`config.mk`:
```
export PLATFORM = asap7
export DESIGN_NAME = oled_pixel_streamer
export DESIGN_NICKNAME = d
export VERILOG_FILES = /design/src/rtl/oled_pixel_streamer.sv
export SDC_FILE = /design/constraint.sdc
export NUM_CORES = 1
export LEC_CHECK = 0
export BUFFER_PORTS_ARGS = -buffer_cell BUFx2_ASAP7_75t_R
export CAP_MARGIN = 5
export CELL_PAD_IN_SITES_DETAIL_PLACEMENT = 1
export CELL_PAD_IN_SITES_GLOBAL_PLACEMENT = 1
export CORE_ASPECT_RATIO = 0.5
export CORE_MARGIN = 1
export CORE_UTILIZATION = 43
export CORNER = TC
export CTS_CLUSTER_DIAMETER = 30
export CTS_CLUSTER_SIZE = 30
export DETAILED_ROUTE_END_ITERATION = 7
export GPL_TIMING_DRIVEN = 0
export PLACE_DENSITY = 0.81
export REMOVE_ABC_BUFFERS = 1
export SLEW_MARGIN = 20
export SYNTH_ARGS = -nofsm -noshare
export SYNTH_HDL_FRONTEND = slang
export SYNTH_SLANG_ARGS = --single-unit
```
`constraint.sdc`:
```
# times in ps, capacitances in fF
create_clock -name clk -period 335 [get_ports clk]
set_input_delay 67 -clock clk [delete_from_list [all_inputs] [get_ports clk]]
set_output_delay 67 -clock clk [all_outputs]
set_load 1 [all_outputs]
```
`src/rtl/oled_pixel_streamer.sv`:
```
// Streams RGB565 frames to an SPI OLED panel: a 6-byte window command, then two
// data bytes per pixel in row-major scan order, repeated while enable is high.
module oled_pixel_streamer #(
  parameter int SPI_DIV   = 4,
  parameter int FETCH_LAT = 2,
  parameter int COLS      = 96,
  parameter int ROWS      = 64
) (
  input  logic        clk,
  input  logic        rst_n,
  input  logic        enable,
  input  logic [15:0] pixel_data,
  output logic [12:0] pixel_index,
  output logic        frame_begin,
  output logic        cs_n,
  output logic        sclk,
  output logic        sdin,
  output logic        d_cn
);
  localparam int DW = $clog2(SPI_DIV + 1);
  localparam int FW = $clog2(FETCH_LAT + 1);
  localparam logic [DW-1:0] DIV_LAST   = DW'(SPI_DIV - 1);
  localparam logic [FW-1:0] FETCH_LAST = FW'(FETCH_LAT);
  localparam logic [12:0]   PIX_LAST   = 13'(COLS * ROWS - 1);

  typedef enum logic [2:0] {IDLE, CMD, FETCH, SEND_HI, SEND_LO} state_t;

  state_t        state, state_nx;
  logic [DW-1:0] div_cnt, div_cnt_nx;
  logic [FW-1:0] fetch_cnt, fetch_cnt_nx;
  logic [2:0]    bit_cnt, bit_cnt_nx;
  logic [2:0]    byte_cnt, byte_cnt_nx;
  logic [6:0]    shift, shift_nx;
  logic [7:0]    pix_lo, pix_lo_nx;
  logic [12:0]   pixel_index_nx;
  logic          frame_begin_nx, cs_n_nx, sclk_nx, sdin_nx, d_cn_nx;
  logic          half_end, byte_end, start, load_en;
  logic [7:0]    load_byte;

  // Column window 0..COLS-1, row window 0..ROWS-1.
  function automatic logic [7:0] cmd_byte(input logic [2:0] idx);
    case (idx)
      3'd0:    cmd_byte = 8'h15;
      3'd1:    cmd_byte = 8'h00;
      3'd2:    cmd_byte = 8'(COLS - 1);
      3'd3:    cmd_byte = 8'h75;
      3'd4:    cmd_byte = 8'h00;
      default: cmd_byte = 8'(ROWS - 1);
    endcase
  endfunction

  assign half_end = (div_cnt == DIV_LAST);
  assign byte_end = half_end && sclk && (bit_cnt == 3'd7);

  always_comb begin
    // NOTE: every variable gets its hold value first so no branch can infer a latch.
    state_nx       = state;
    div_cnt_nx     = div_cnt;
    fetch_cnt_nx   = '0;
    bit_cnt_nx     = bit_cnt;
    byte_cnt_nx    = byte_cnt;
    shift_nx       = shift;
    pix_lo_nx      = pix_lo;
    pixel_index_nx = pixel_index;
    frame_begin_nx = 1'b0;
    cs_n_nx        = cs_n;
    sclk_nx        = sclk;
    sdin_nx        = sdin;
    d_cn_nx        = d_cn;
    start          = 1'b0;
    load_en        = 1'b0;
    load_byte      = 8'h00;

    // Bit engine: sclk low for the first half of a bit, high for the second.
    if (state inside {CMD, SEND_HI, SEND_LO}) begin
      div_cnt_nx = half_end ? '0 : div_cnt + 1'b1;
      if (half_end && !sclk) begin
        sclk_nx = 1'b1;
      end else if (half_end && !byte_end) begin
        sclk_nx    = 1'b0;
        sdin_nx    = shift[6];
        shift_nx   = {shift[5:0], 1'b0};
        bit_cnt_nx = bit_cnt + 3'd1;
      end
    end

    case (state)
      IDLE: start = enable;
      CMD: begin
        if (byte_end) begin
          if (byte_cnt == 3'd5) begin
            state_nx = FETCH;
          end else begin
            byte_cnt_nx = byte_cnt + 3'd1;
            load_en     = 1'b1;
            load_byte   = cmd_byte(byte_cnt + 3'd1);
          end
        end
      end
      FETCH: begin
        // The high byte goes straight into the shifter; together with pix_lo
        // this holds the whole 16-bit word sampled at the latch point.
        if (fetch_cnt == FETCH_LAST) begin
          pix_lo_nx = pixel_data[7:0];
          load_en   = 1'b1;
          load_byte = pixel_data[15:8];
          d_cn_nx   = 1'b1;
          state_nx  = SEND_HI;
        end else begin
          fetch_cnt_nx = fetch_cnt + 1'b1;
        end
      end
      SEND_HI: begin
        if (byte_end) begin
          load_en   = 1'b1;
          load_byte = pix_lo;
          state_nx  = SEND_LO;
        end
      end
      SEND_LO: begin
        if (byte_end) begin
          if (pixel_index != PIX_LAST) begin
            pixel_index_nx = pixel_index + 13'd1;
            state_nx       = FETCH;
          end else begin
            pixel_index_nx = '0;
            if (enable) begin
              start = 1'b1;
            end else begin
              state_nx = IDLE;
              cs_n_nx  = 1'b1;
              d_cn_nx  = 1'b0;
            end
          end
        end
      end
      default: state_nx = IDLE;
    endcase

    if (start) begin
      state_nx       = CMD;
      frame_begin_nx = 1'b1;
      cs_n_nx        = 1'b0;
      d_cn_nx        = 1'b0;
      byte_cnt_nx    = '0;
      load_en        = 1'b1;
      load_byte      = cmd_byte(3'd0);
    end

    if (load_en) begin
      sclk_nx    = 1'b0;
      sdin_nx    = load_byte[7];
      shift_nx   = load_byte[6:0];
      bit_cnt_nx = '0;
      div_cnt_nx = '0;
    end
  end

  // NOTE: non-blocking assignments make all register updates order-independent.
  always_ff @(posedge clk or negedge rst_n) begin
    if (!rst_n) begin
      state       <= IDLE;
      div_cnt     <= '0;
      fetch_cnt   <= '0;
      bit_cnt     <= '0;
      byte_cnt    <= '0;
      shift       <= '0;
      pix_lo      <= '0;
      pixel_index <= '0;
      frame_begin <= 1'b0;
      cs_n        <= 1'b1;
      sclk        <= 1'b1;
      sdin        <= 1'b0;
      d_cn        <= 1'b0;
    end else begin
      state       <= state_nx;
      div_cnt     <= div_cnt_nx;
      fetch_cnt   <= fetch_cnt_nx;
      bit_cnt     <= bit_cnt_nx;
      byte_cnt    <= byte_cnt_nx;
      shift       <= shift_nx;
      pix_lo      <= pix_lo_nx;
      pixel_index <= pixel_index_nx;
      frame_begin <= frame_begin_nx;
      cs_n        <= cs_n_nx;
      sclk        <= sclk_nx;
      sdin        <= sdin_nx;
      d_cn        <= d_cn_nx;
    end
  end
endmodule

```
=== After elaboration in Yosys (flattened, before gate mapping) ===
Index checks and enable logic that the tools add are counted.

* Add/subtract/negate cells: 5
* Equal/unequal tests: 26
* Mux-type cells: 64
* Reduce and logical (&&, ||, !) cells: 25

{| class="wikitable"
|+ Operator list
! kind !! number
|-
| two-way mux 3 bit || 19
|-
| two-way mux 7 bit || 6
|-
| case mux 7 bit (4 select lines) || 1
|-
| two-way mux 1 bit || 27
|-
| two-way mux 8 bit || 3
|-
| case mux 8 bit (3 select lines) || 1
|-
| inequality test 3 bit (second input constant) || 6
|-
| equality test 3 x 2 -> 1 bit (second input constant) || 5
|-
| case mux 3 bit (5 select lines) || 1
|-
| adder 13 x 1 -> 13 bit (second input constant) || 1
|-
| two-way mux 13 bit || 1
|-
| inequality test 13 bit (second input constant) || 1
|-
| equality test 3 bit (second input constant) || 4
|-
| nonzero test 2 bit || 5
|-
| adder 3 x 1 -> 3 bit (second input constant) || 3
|-
| nonzero test 3 bit || 3
|-
| inequality test 2 bit (second input constant) || 4
|-
| AND reduction 7 bit || 1
|-
| equality test 3 x 1 -> 1 bit (second input constant) || 2
|-
| zero test 3 bit || 2
|-
| AND reduction 2 bit || 3
|-
| AND reduction 3 bit || 2
|-
| AND reduction 5 bit || 1
|-
| logical AND 1 bit || 4
|-
| 11 further kinds || 14
|}

* Flip-flop bits (word level): 47
* Bits of input ports: 19
* Output and inout port bits: 18
* Word-level logic and storage cells: 133

=== Depth between registers and ports, before layout ===
Gate-level depths: netlist (run 1).

* Word-level depth: 9
* Mapped depth: 8
* Depth with buffers taken out: 5

=== Worst setup path after synthesis (run 1) ===
No wires, ideal clock.

* Path type: reg2reg
* From: reg bit_cnt[0]
* To: reg shift[4]
* Setup time: 18.9 ps
* Arrival: 307.6 ps
* Data required time: 316.1 ps
* Path slack: 8.5 ps
* Cell stages (with the launch flop): 7
* Buffers on the path: 1
* Path through: DFFASRHQNx1 OR4x2 OR5x1 BUFx6f OR4x1 NAND3x1 OA22x2

* Longest elaborated chain between the ends: 7
* Elaborated cells between the ends (all ways): 19
* Those cells by class: eq/ne: 2; mux: 11; reduce/logical: 6

{| class="wikitable"
|+ Ends and longest elaborated chain
! what !! line !! text
|-
| from (decl) || 31 || <nowiki>logic [2:0] bit_cnt, bit_cnt_nx;</nowiki>
|-
| from (signal assigned) || 179 || <nowiki>bit_cnt <= bit_cnt_nx;</nowiki>
|-
| equality test 3 bit (*) || 53 || <nowiki>assign byte_end = half_end && sclk && (bit_cnt == 3'd7);</nowiki>
|-
| logical AND 1 bit (*) || 53 ||
|-
| two-way mux 1 bit, on equally long branches || 114, 121, 90 ||
|-
| case mux 1 bit (3 select lines) or case mux 1 bit (2 select lines) (tied branches) || 87 || <nowiki>case (state)</nowiki>
|-
| two-way mux 1 bit || 140 || <nowiki>if (start) begin</nowiki>
|-
| inequality test 2 bit (no line) or nonzero test 2 bit (tied branches) || n/a ||
|-
| AND reduction 3 bit (no line) || n/a ||
|-
| to (signal assigned) || 181 || <nowiki>shift <= shift_nx;</nowiki>
|-
| to (decl) || 33 || <nowiki>logic [6:0] shift, shift_nx;</nowiki>
|}

Mark *: on every way between the ends. The rest lies on a longest branch, timed or not.
A chain may end at the register's enable or synchronous reset.

=== Worst setup path after layout (run 1) ===
* From: reg sclk
* To: reg shift[4]

* Longest elaborated chain between the ends: 7
* Elaborated cells between the ends (all ways): 21
* Those cells by class: eq/ne: 1; mux: 11; reduce/logical: 9

{| class="wikitable"
|+ Ends and longest elaborated chain
! what !! line !! text
|-
| from (decl) || 16 || <nowiki>output logic sclk,</nowiki>
|-
| from (signal assigned) || 186 || <nowiki>sclk <= sclk_nx;</nowiki>
|-
| logical AND 1 bit (2 in a row) || 53 ||
|-
| two-way mux 1 bit, on equally long branches || 114, 121, 90 ||
|-
| case mux 1 bit (3 select lines) or case mux 1 bit (2 select lines) (tied branches) || 87 ||
|-
| two-way mux 1 bit || 140 ||
|-
| inequality test 2 bit (no line) or nonzero test 2 bit (tied branches) || n/a ||
|-
| AND reduction 3 bit (no line) || n/a ||
|}

Several ways; a longest one is shown, not always the timed one.

==> reports/results.ini, run 1 <==
[critical_path]
critical_path_required_ps = 377
endpoint_kind = flip-flop
start_kind = flip-flop
crit_arrival_ps = 370
critical_path_peak_fanout = 6
path_class = flip-flop to flip-flop

[synthesis]
postSynthCellCount = 268
syn_avg_cell_area_um2 = 0.148
yosysTopAreaCell = DFFASRHQNx1
synth_top_area_share_pct = 45.0
synth_cell_types = 37
yosysSeqAreaShare_pct = 45.0
ys_warn_count = 1
ys.flop_type = DFFASRHQNx1
synthTopCellsByArea = DFFASRHQNx1 45%, INVx1 4.7%, XNOR2x2 4.5%, AND2x2 3.8%, AO21x1 3.1%
syn_area_um2 = 39.6
yosys_register_bits = 47
async_flop_share_pct = 100

[cts]
cts_buffer_depth = 2
cts_buffers = 5
cts_sinks = 47
cts-root-buf = BUFx4
cts.reportedPaths.clkPinSlew_ps = 26
cts_tree = done
htree_levels = 2
clock_latency_ps = 58

[route]
vias_per_cell = 6.94
drt_iter0_drc = 63
firstDrtPassIters = 4
wl_m4_um = 61
wl_per_cell_um = 1.98
routed.top_layer = M5
routed_wl_um = 819
drt-m2-wl_um = 321
vias = 2866
dr_wl_m3_um = 404
antenna_left = 0
drc = 0

[grt]
grt_max_degree = 48
grt-ovfl-total = 0
grt_pass1_vias = 2700
grt_pass1_wl_um = 1270
gr-usage-all-layers_pct = 7.25

[sta]
drv_slew = 0
worst_pin_slew_ps = 216
max_freq_ghz = 3.05
post-route-period-util_pct = 97.8
holdWs_ps = 26.4
rsz0062_at_grt = false
hold_viol_final = 0
finClkSkew_ps = 3.44
setup_violations = 0
slew_headroom_pct = 32.6
post-route-min-period_ps = 328

[placement]
dpl-instance-area_um2 = 44.7
dpl.cell_count = 386
place.gp.congestion = 0.553
hpwl_um = 585
io_buffers = 36

[die]
core_area_um2 = 87.5
die_x_um = 15.6
start_util_pct = 45.3
dieHeight_um = 8.79
ios = 37
die_area_um2 = 137
rows = 24

[cells_and_area]
drive_above_1_share_pct = 35.1
nets = 383
seqCellArea_um2 = 17.8
final_area_um2 = 47.4
multiInputGateArea_um2 = 18.9
areaGrowthSynthToFinish_pct = 19.6
final_util_pct = 54.2
antenna_cells = 0
fillers = 619
instances_no_fill = 413
mostFrequentLayoutCells = 47 x DFFASRHQNx1, 47 x TIEHIx1, 42 x INVx1, 38 x BUFx2, 17 x AND2x2

[power]
pwr-share-clk_pct = 47.6
power_mw = 0.204
peakVddDrop_mv = 1.92
p_comb_share_pct = 5.6
seqPwrFrac_pct = 46.8
p_leak_nw = 40.9
internal-power_mw = 0.144
p_per_area_nw_per_um2 = 4300
net-switching-power_mw = 0.0601
swShare_pct = 29.5

[status]
status = completed

[worst_hold_path]
min_path_type = input port to flip-flop

[flow_run]
maxCapViolCount = 0

[logic make-up (layout without fill, tap and decap cells)]
| logic type | count (synthesis) | count (layout) | synth area share (%) |
|---|---|---|---|
| simple gates | 94 | 94 | 23.8 |
| compound gates | 57 | 57 | 18.2 |
| buf+inv | 55 | 106 | 7.25 |
| flops | 47 | 47 | 45.0 |
| xor+xnor | 14 | 14 | 5.70 |
| other cells | 1 | 47 | 0.110 |
[per-stage QoR]
step | setup WS, ps | TNS [ps]
after floorplan | -14.7 | -97.9
after global placement | -53.0 | -683
after detailed placement | -57.9 | -824
after CTS | 2.22 | 0
after global routing | 1.16 | 0
final | 7.24 | 0
[cell usage after synthesis (2+ instances only)]
cell and count:
BUFx2 8, AND2x2 17, NAND2x1 14, AND3x1 7, NOR2x1 7, AOI21x1 5
NAND3x1 4, AND5x1 3, OR5x1 5, BUFx3 3, OA21x2 3, XNOR2x2 11
OR2x2 5, AO221x1 5, AO21x1 14, OA211x2 8, OA22x2 7, AND4x1 4
OR4x1 12, OAI21x1 7, OR3x1 10, DFFASRHQNx1 47, XOR2x2 2, OA31x2 3
OR4x2 2, INVx1 43, NOR3x1 2
[layout make-up]
class / count / share of cell area, %
Clock buffer: 8 / 1.82
Inverter: 43 / 4.00
Multi-Input combinational cell: 165 / 39.9
Sequential cell: 47 / 37.6
Tap cell: 48 / 2.95
Tie cell: 47 / 4.34
Timing Repair Buffer: 55 / 9.42
[registers in the layout, indices dropped and copies added (netlist names)]
signal,count
pixel_index,13
pix_lo,8
shift,7
bit_cnt,3
byte_cnt,3
div_cnt,3
state,3
fetch_cnt,2
cs_n,1
d_cn,1
frame_begin,1
sclk,1
sdin,1
[final timing paths]
kind / start / endpoint / slack (ps) / depth (start not counted)
max in group asynchronous: rst_n / sclk / 203 / 1
setup reg to reg: sclk / shift[4] / 7 / 6
hold reg to reg: pixel_index[12] / pixel_index[12] / 60 / 1
min in group asynchronous: rst_n / pixel_index[11] / 46 / 1
setup / recovery: sclk / shift[4] / 7 / 6
hold / removal: pixel_data[2] / pix_lo[2] / 26 / 2
[repair_timing]
item / 4_1_cts / 5_1_grt
setup buffers: 10 / 9
hold buffers: 0 / 0
pin swaps: 1 / 3
setup endpoints to repair: 30 / 10
hold endpoints to repair: 0 / 0
gates resized for setup: 2 / 0
[power groups by stage]
stage          combinational, mW  sequential [mW]  clock, mW
5_1_grt                   0.0121           0.0954      0.104
3_5_place_dp              0.0112           0.0987          0
6_report                  0.0114           0.0955     0.0970
4_1_cts                   0.0112           0.0955     0.0983
3_3_place_gp              0.0111           0.0987          0
2_1_floorplan            0.00405           0.0987          0
[per-layer routing]
metal,up-vias,global-route usage [%]
M5,0,2.49
M3,140,14.6
M7,-,0
M2,1625,16.2
M6,0,0
M4,32,2.04
M1,1069,-
[critical path, stage by stage, from the launching register on]
cell and delay [ps]:
DFFASRHQNx1 65, OR4x2 58, OR5x2 62, BUFx6f 24
OR4x1 50, NAND3x1 26, OA22x2 26
(Power assumes the default switching activity.)
==> run 2: changes to the inputs <==
- CORE_UTILIZATION: 43 -> 47
- PLACE_DENSITY: 0.81 -> 0.84
- clock period: 335 -> 310 ps (I/O delays scaled with it)
==> run 2 against run 1 <==
The flow now finishes with violations (negative setup slack). Design area rose by 2.8%. Combinational power rose by 9.6%. Clock power rose by 13%. Global-route usage rose by 1.7 points. First-iteration DRC count fell by 29%. Non-clock buffer count rose by 5. Sequential power rose by 8%. Register-to-register slack got worse by 13 ps. Sequential share of layout area fell by 1.0 points. Cell count rose by 1.2%. Largest cell class unchanged. Largest power group unchanged.
==> reports/results.ini, run 2 (synthesis gave the netlist of run 1 again) <==
[status]
status = finished with violations
violations = negative setup slack

[cts]
clock_latency_ps = 58
cts_hold_buf = 0
htree_levels = 2
cts.reportedPaths.clkPinSlew_ps = 26
cts_buffer_depth = 2
cts_buffers = 5
cts_tree = done
cts_sinks = 47
cts-root-buf = BUFx4

[power]
swShare_pct = 29.3
seqPwrFrac_pct = 45.6
p_comb_share_pct = 5.5
internal-power_mw = 0.160
power_mw = 0.226
p_leak_nw = 43.2
peakVddDrop_mv = 2.17
net-switching-power_mw = 0.0662
pwr-share-clk_pct = 48.8
p_per_area_nw_per_um2 = 4640

[critical_path]
crit_slowest_cell = OR5x2
endpoint_kind = flip-flop
r2r-end = shift[6]
critical_path_peak_fanout = 7
path_class = flip-flop to flip-flop
worst-path-stages = 6
cp-startpoint = bit_cnt[1]
critPathBufInv = 1
crit_family = simple AND/OR/NAND/NOR gates
r2r_start = bit_cnt[1]
reg2reg_slack_ps = -6
worstSetupEndpoint = shift[6]
crit_arrival_ps = 361
crit_chain = OR4x2, OR5x2, BUFx6f, OR4x1, NAND3x1, OA22x2
cpPeakStageDelay_ps = 68
critical_path_required_ps = 355
start_kind = flip-flop
r2r_cells = 6

[route]
drt_iter0_drc = 45
vias = 2978
drt-m2-wl_um = 360
routed_wl_um = 890
vias_per_cell = 7.12
routed.top_layer = M5
dr_wl_m3_um = 428
wl_m4_um = 73
antenna_left = 0
firstDrtPassIters = 2
drc = 0
wl_per_cell_um = 2.13

[grt]
grt-ovfl-total = 0
grt_pass1_wl_um = 1440
gr-usage-all-layers_pct = 8.95
grt_max_degree = 48
grt_pass1_vias = 2843

[die]
core_area_um2 = 80.1
start_util_pct = 49.4
rows = 23
ios = 37
die_area_um2 = 127
dieHeight_um = 8.49
die_x_um = 15.0

[cells_and_area]
antenna_cells = 0
mostFrequentLayoutCells = 47 x DFFASRHQNx1, 47 x TIEHIx1, 43 x INVx1, 36 x BUFx2, 20 x BUFx3
top_register = pixel_index
drive_above_1_share_pct = 36.6
seqCellArea_um2 = 17.8
largest_register_ffs = 13
final_area_um2 = 48.7
multiInputGateArea_um2 = 19.8
fillers = 579
reg.largest.list = pixel_index (13), pix_lo (8), shift (7)
nets = 391
areaGrowthSynthToFinish_pct = 22.9
final_util_pct = 60.8

[worst_hold_path]
whs_path_depth = 2
min_path_type = input port to flip-flop

[sta]
post-route-period-util_pct = 102
finClkSkew_ps = 3.55
hold_viol_final = 0
slew_headroom_pct = 32.8
worst_pin_slew_ps = 215
post-route-min-period_ps = 316
rsz0062_at_grt = true
drv_slew = 0
worst_slack_ps = -6.23
holdWs_ps = 21.6
max_freq_ghz = 3.16
setup-tns-final_ps = -6.73
setup_violations = 2

[placement]
dpl-instance-area_um2 = 44.6
io_buffers = 36
place.gp.congestion = 0.569
hpwl_um = 586

[flow_run]
maxCapViolCount = 0

run 2: cell count changes in the layout (fill, tap and decap cells not counted), sizes merged:
cell   before  now
BUF        63   67
NAND3       5    6
OA21        3    4
OA31        3    4
run 2: final cells by class:
cell class	instances	share of cell area (%)
multi-input cells	168	40.6
tie cells	47	4.22
flip-flops and latches	47	36.6
clock buffers	7	1.83
repair buffers	60	10.2
well taps	46	2.75
inverters	43	3.86
run 2: metrics by stage:
stage / worst slack (ps) / std cells
floorplan: -39.7 / 302
global placement: -76.2 / 384
detailed placement: -81.5 / 384
CTS: -8.56 / 416
global route: -10.9 / 418
finish: -6.23 / 418
run 2: worst register-to-register path, stage by stage (launching register included):
cell and delay, ps:
DFFASRHQNx1 67, OR4x2 56, OR5x2 69, BUFx6f 27
OR4x1 41, NAND3x1 19, OA22x2 25
run 2: layer usage:
| metal | track usage (%) | vias up |
|---|---|---|
| M7 | 0 | - |
| M6 | 0 | 0 |
| M5 | 2.30 | 0 |
| M4 | 2.40 | 23 |
| M3 | 18.0 | 170 |
| M2 | 20.9 | 1695 |
| M1 | - | 1090 |
run 2: worst min path at each step:
stage / startpoint / end / slack, ps
floorplan: rst_n / cs_n / 35
detailed placement: cs_n / cs_n / 60
global placement: cs_n / cs_n / 58
CTS: pixel_data[4] / pix_lo[4] / 21
finish: pixel_data[2] / pix_lo[2] / 22
global route: pixel_data[2] / pix_lo[2] / 18
run 2: what timing repair did:
| action | CTS | global route |
|---|---|---|
| setup buffers | 22 | 2 |
| gates cloned | 3 | 0 |
| hold endpoints to repair | 0 | 0 |
| endpoints found under the setup margin | 39 | 14 |
| pin swaps | 8 | 6 |
| gates resized for setup | 4 | 2 |
run 2: power by group through the flow:
stage          sequential (mW)  clock (mW)  combinational, mW
2_1_floorplan            0.107           0            0.00437
3_3_place_gp             0.107           0             0.0120
3_5_place_dp             0.107           0             0.0122
4_1_cts                  0.103       0.111             0.0122
5_1_grt                  0.103       0.116             0.0135
6_report                 0.103       0.110             0.0125
==> run 3: changes to the inputs <==
- HOLD_SLACK_MARGIN: default -> 2.0
- clock period: 310 -> 320 ps (I/O delays scaled with it)
==> run 3 against run 2 <==
The run now ends clean. First-iteration DRC count is 40% higher. Clock skew increased by 0.39 ps. Total power is 3.0% lower. Sequential cell count unchanged. Critical path depth unchanged. Fmax barely moved. Global-route usage decreased by 0.27 points. Sequential share of layout area up 0.35 points. Non-clock buffer count decreased by 4. Cell count is 0.96% lower. Die area stayed put. Critical path type unchanged. Critical endpoint unchanged. Largest cell class unchanged.
==> reports/results.ini, run 3 (synthesis gave the netlist of run 1 again) <==
[status]
status = completed

[power]
p_leak_nw = 42.0
peakVddDrop_mv = 2.12
p_per_area_nw_per_um2 = 4550

[grt]
grt_max_degree = 48
gr-usage-all-layers_pct = 8.68
grt_pass1_vias = 2807
grt-ovfl-total = 0
grt_pass1_wl_um = 1400

[cells_and_area]
largest_register_ffs = 13
nets = 387
top_register = pixel_index
mostFrequentLayoutCells = 47 x DFFASRHQNx1, 47 x TIEHIx1, 43 x INVx1, 36 x BUFx2
antenna_cells = 0
drive_above_1_share_pct = 35.9
final_util_pct = 60.2
areaGrowthSynthToFinish_pct = 21.8
reg.largest.list = pixel_index (13), pix_lo (8), shift (7)
final_area_um2 = 48.2
instances_no_fill = 414

[worst_hold_path]
hp-start = pixel_data[2]
min_path_type = input port to flip-flop

[critical_path]
critical_path_required_ps = 365
reg2reg_slack_ps = 4
critical_path_peak_fanout = 7
start_kind = flip-flop
crit_arrival_ps = 362
path_class = flip-flop to flip-flop
cp-startpoint = bit_cnt[1]
worstSetupEndpoint = shift[6]
endpoint_kind = flip-flop
r2r_cells = 6
r2r-end = shift[6]
r2r_start = bit_cnt[1]

[sta]
finClkSkew_ps = 3.93
max_freq_ghz = 3.16
rsz0062_at_grt = true
worst_slack_ps = 3.51
drv_slew = 0
setup_violations = 0
slew_headroom_pct = 32.1
worst_pin_slew_ps = 217
hold_viol_final = 0
post-route-min-period_ps = 316
post-route-period-util_pct = 98.9

[cts]
cts_hold_buf = 0
htree_levels = 2
cts_sinks = 47
cts.reportedPaths.clkPinSlew_ps = 27
cts_tree = done
cts-root-buf = BUFx4
cts_buffer_depth = 2
cts_buffers = 5
clock_latency_ps = 58

[route]
wl_per_cell_um = 2.09
dr_wl_m3_um = 415
wl_m4_um = 71
drc = 0
antenna_left = 0
firstDrtPassIters = 4
drt-m2-wl_um = 354
vias_per_cell = 7.10
routed_wl_um = 867
vias = 2940
drt_iter0_drc = 63

[placement]
dpl-instance-area_um2 = 44.6
io_buffers = 36
dpl.cell_count = 384
dp_slack_ps = -71.5
place.gp.congestion = 0.569
hpwl_um = 586

[die]
die_x_um = 15.0
die_area_um2 = 127
core_area_um2 = 80.1
ios = 37
start_util_pct = 49.4
rows = 23
dieHeight_um = 8.49

[flow_run]
maxCapViolCount = 0

==> run 3: layout make-up <==
| cell class | count | area [um2] |
|---|---|---|
| tie | 47 | 2.06 |
| fill | 578 | 31.9 |
| clock buffer | 7 | 0.889 |
| sequential | 47 | 17.8 |
| tap | 46 | 1.34 |
| inverter | 43 | 1.88 |
| timing repair buffer | 56 | 4.55 |
| multi-input combinational | 168 | 19.7 |
==> run 3: per-layer routing <==
metal | global-route usage [%] | part of all wire (%) | vias up
M5 | 2.30 | 3.0 | 0
M3 | 17.1 | 48 | 159
M2 | 20.3 | 41 | 1676
M4 | 2.62 | 8.2 | 24
M7 | 0 | 0 | -
M6 | 0 | 0 | 0
M1 | - | - | 1081
==> run 3: worst min-delay path by stage <==
| stage | endpoint | cells past startpoint |
|---|---|---|
| global placement | cs_n | 1 |
| finish | pix_lo[2] | 2 |
| CTS | pix_lo[4] | 2 |
| global route | pix_lo[2] | 2 |
| floorplan | cs_n | 0 |
| detailed placement | cs_n | 1 |
==> run 3: what timing repair did <==
item / in CTS / in global routing
gates resized for setup: 3 / 2
hold endpoints to repair: 0 / 0
gates cloned: 3 / 0
pin swaps: 4 / 3
setup buffers: 17 / 3
endpoints found under the setup margin: 35 / 11
==> run 3: critical path, cell delays in order, from the launching register on <==
cell and delay [ps]:
DFFASRHQNx1 66, OR4x2 56, OR5x2 68, BUFx6f 27, OR4x1 41, NAND3x1 19, OA22x2 25
==> run 3: power breakdown <==
| group | total (mW) | leakage [nW] | switching (mW) | internal [mW] |
|---|---|---|---|---|
| logic | 0.0121 | 33.8 | 0.00908 | 0.00302 |
| clock network | 0.107 | 1.14 | 0.0553 | 0.0520 |
| registers | 0.0999 | 7.01 | 0 | 0.0999 |
| total | 0.219 | 42.0 | 0.0644 | 0.155 |
==> run 3: stage by stage <==
step / hold slack, ps / setup TNS, ps / power [mW]
floorplan: 37.3 / -322 / 0.108
global placement: 58.1 / -1101 / 0.115
detailed placement: 60.2 / -1269 / 0.115
CTS: 22.7 / 0 / 0.220
global route: 20.3 / -1.87 / 0.226
finish: 23.0 / 0 / 0.219
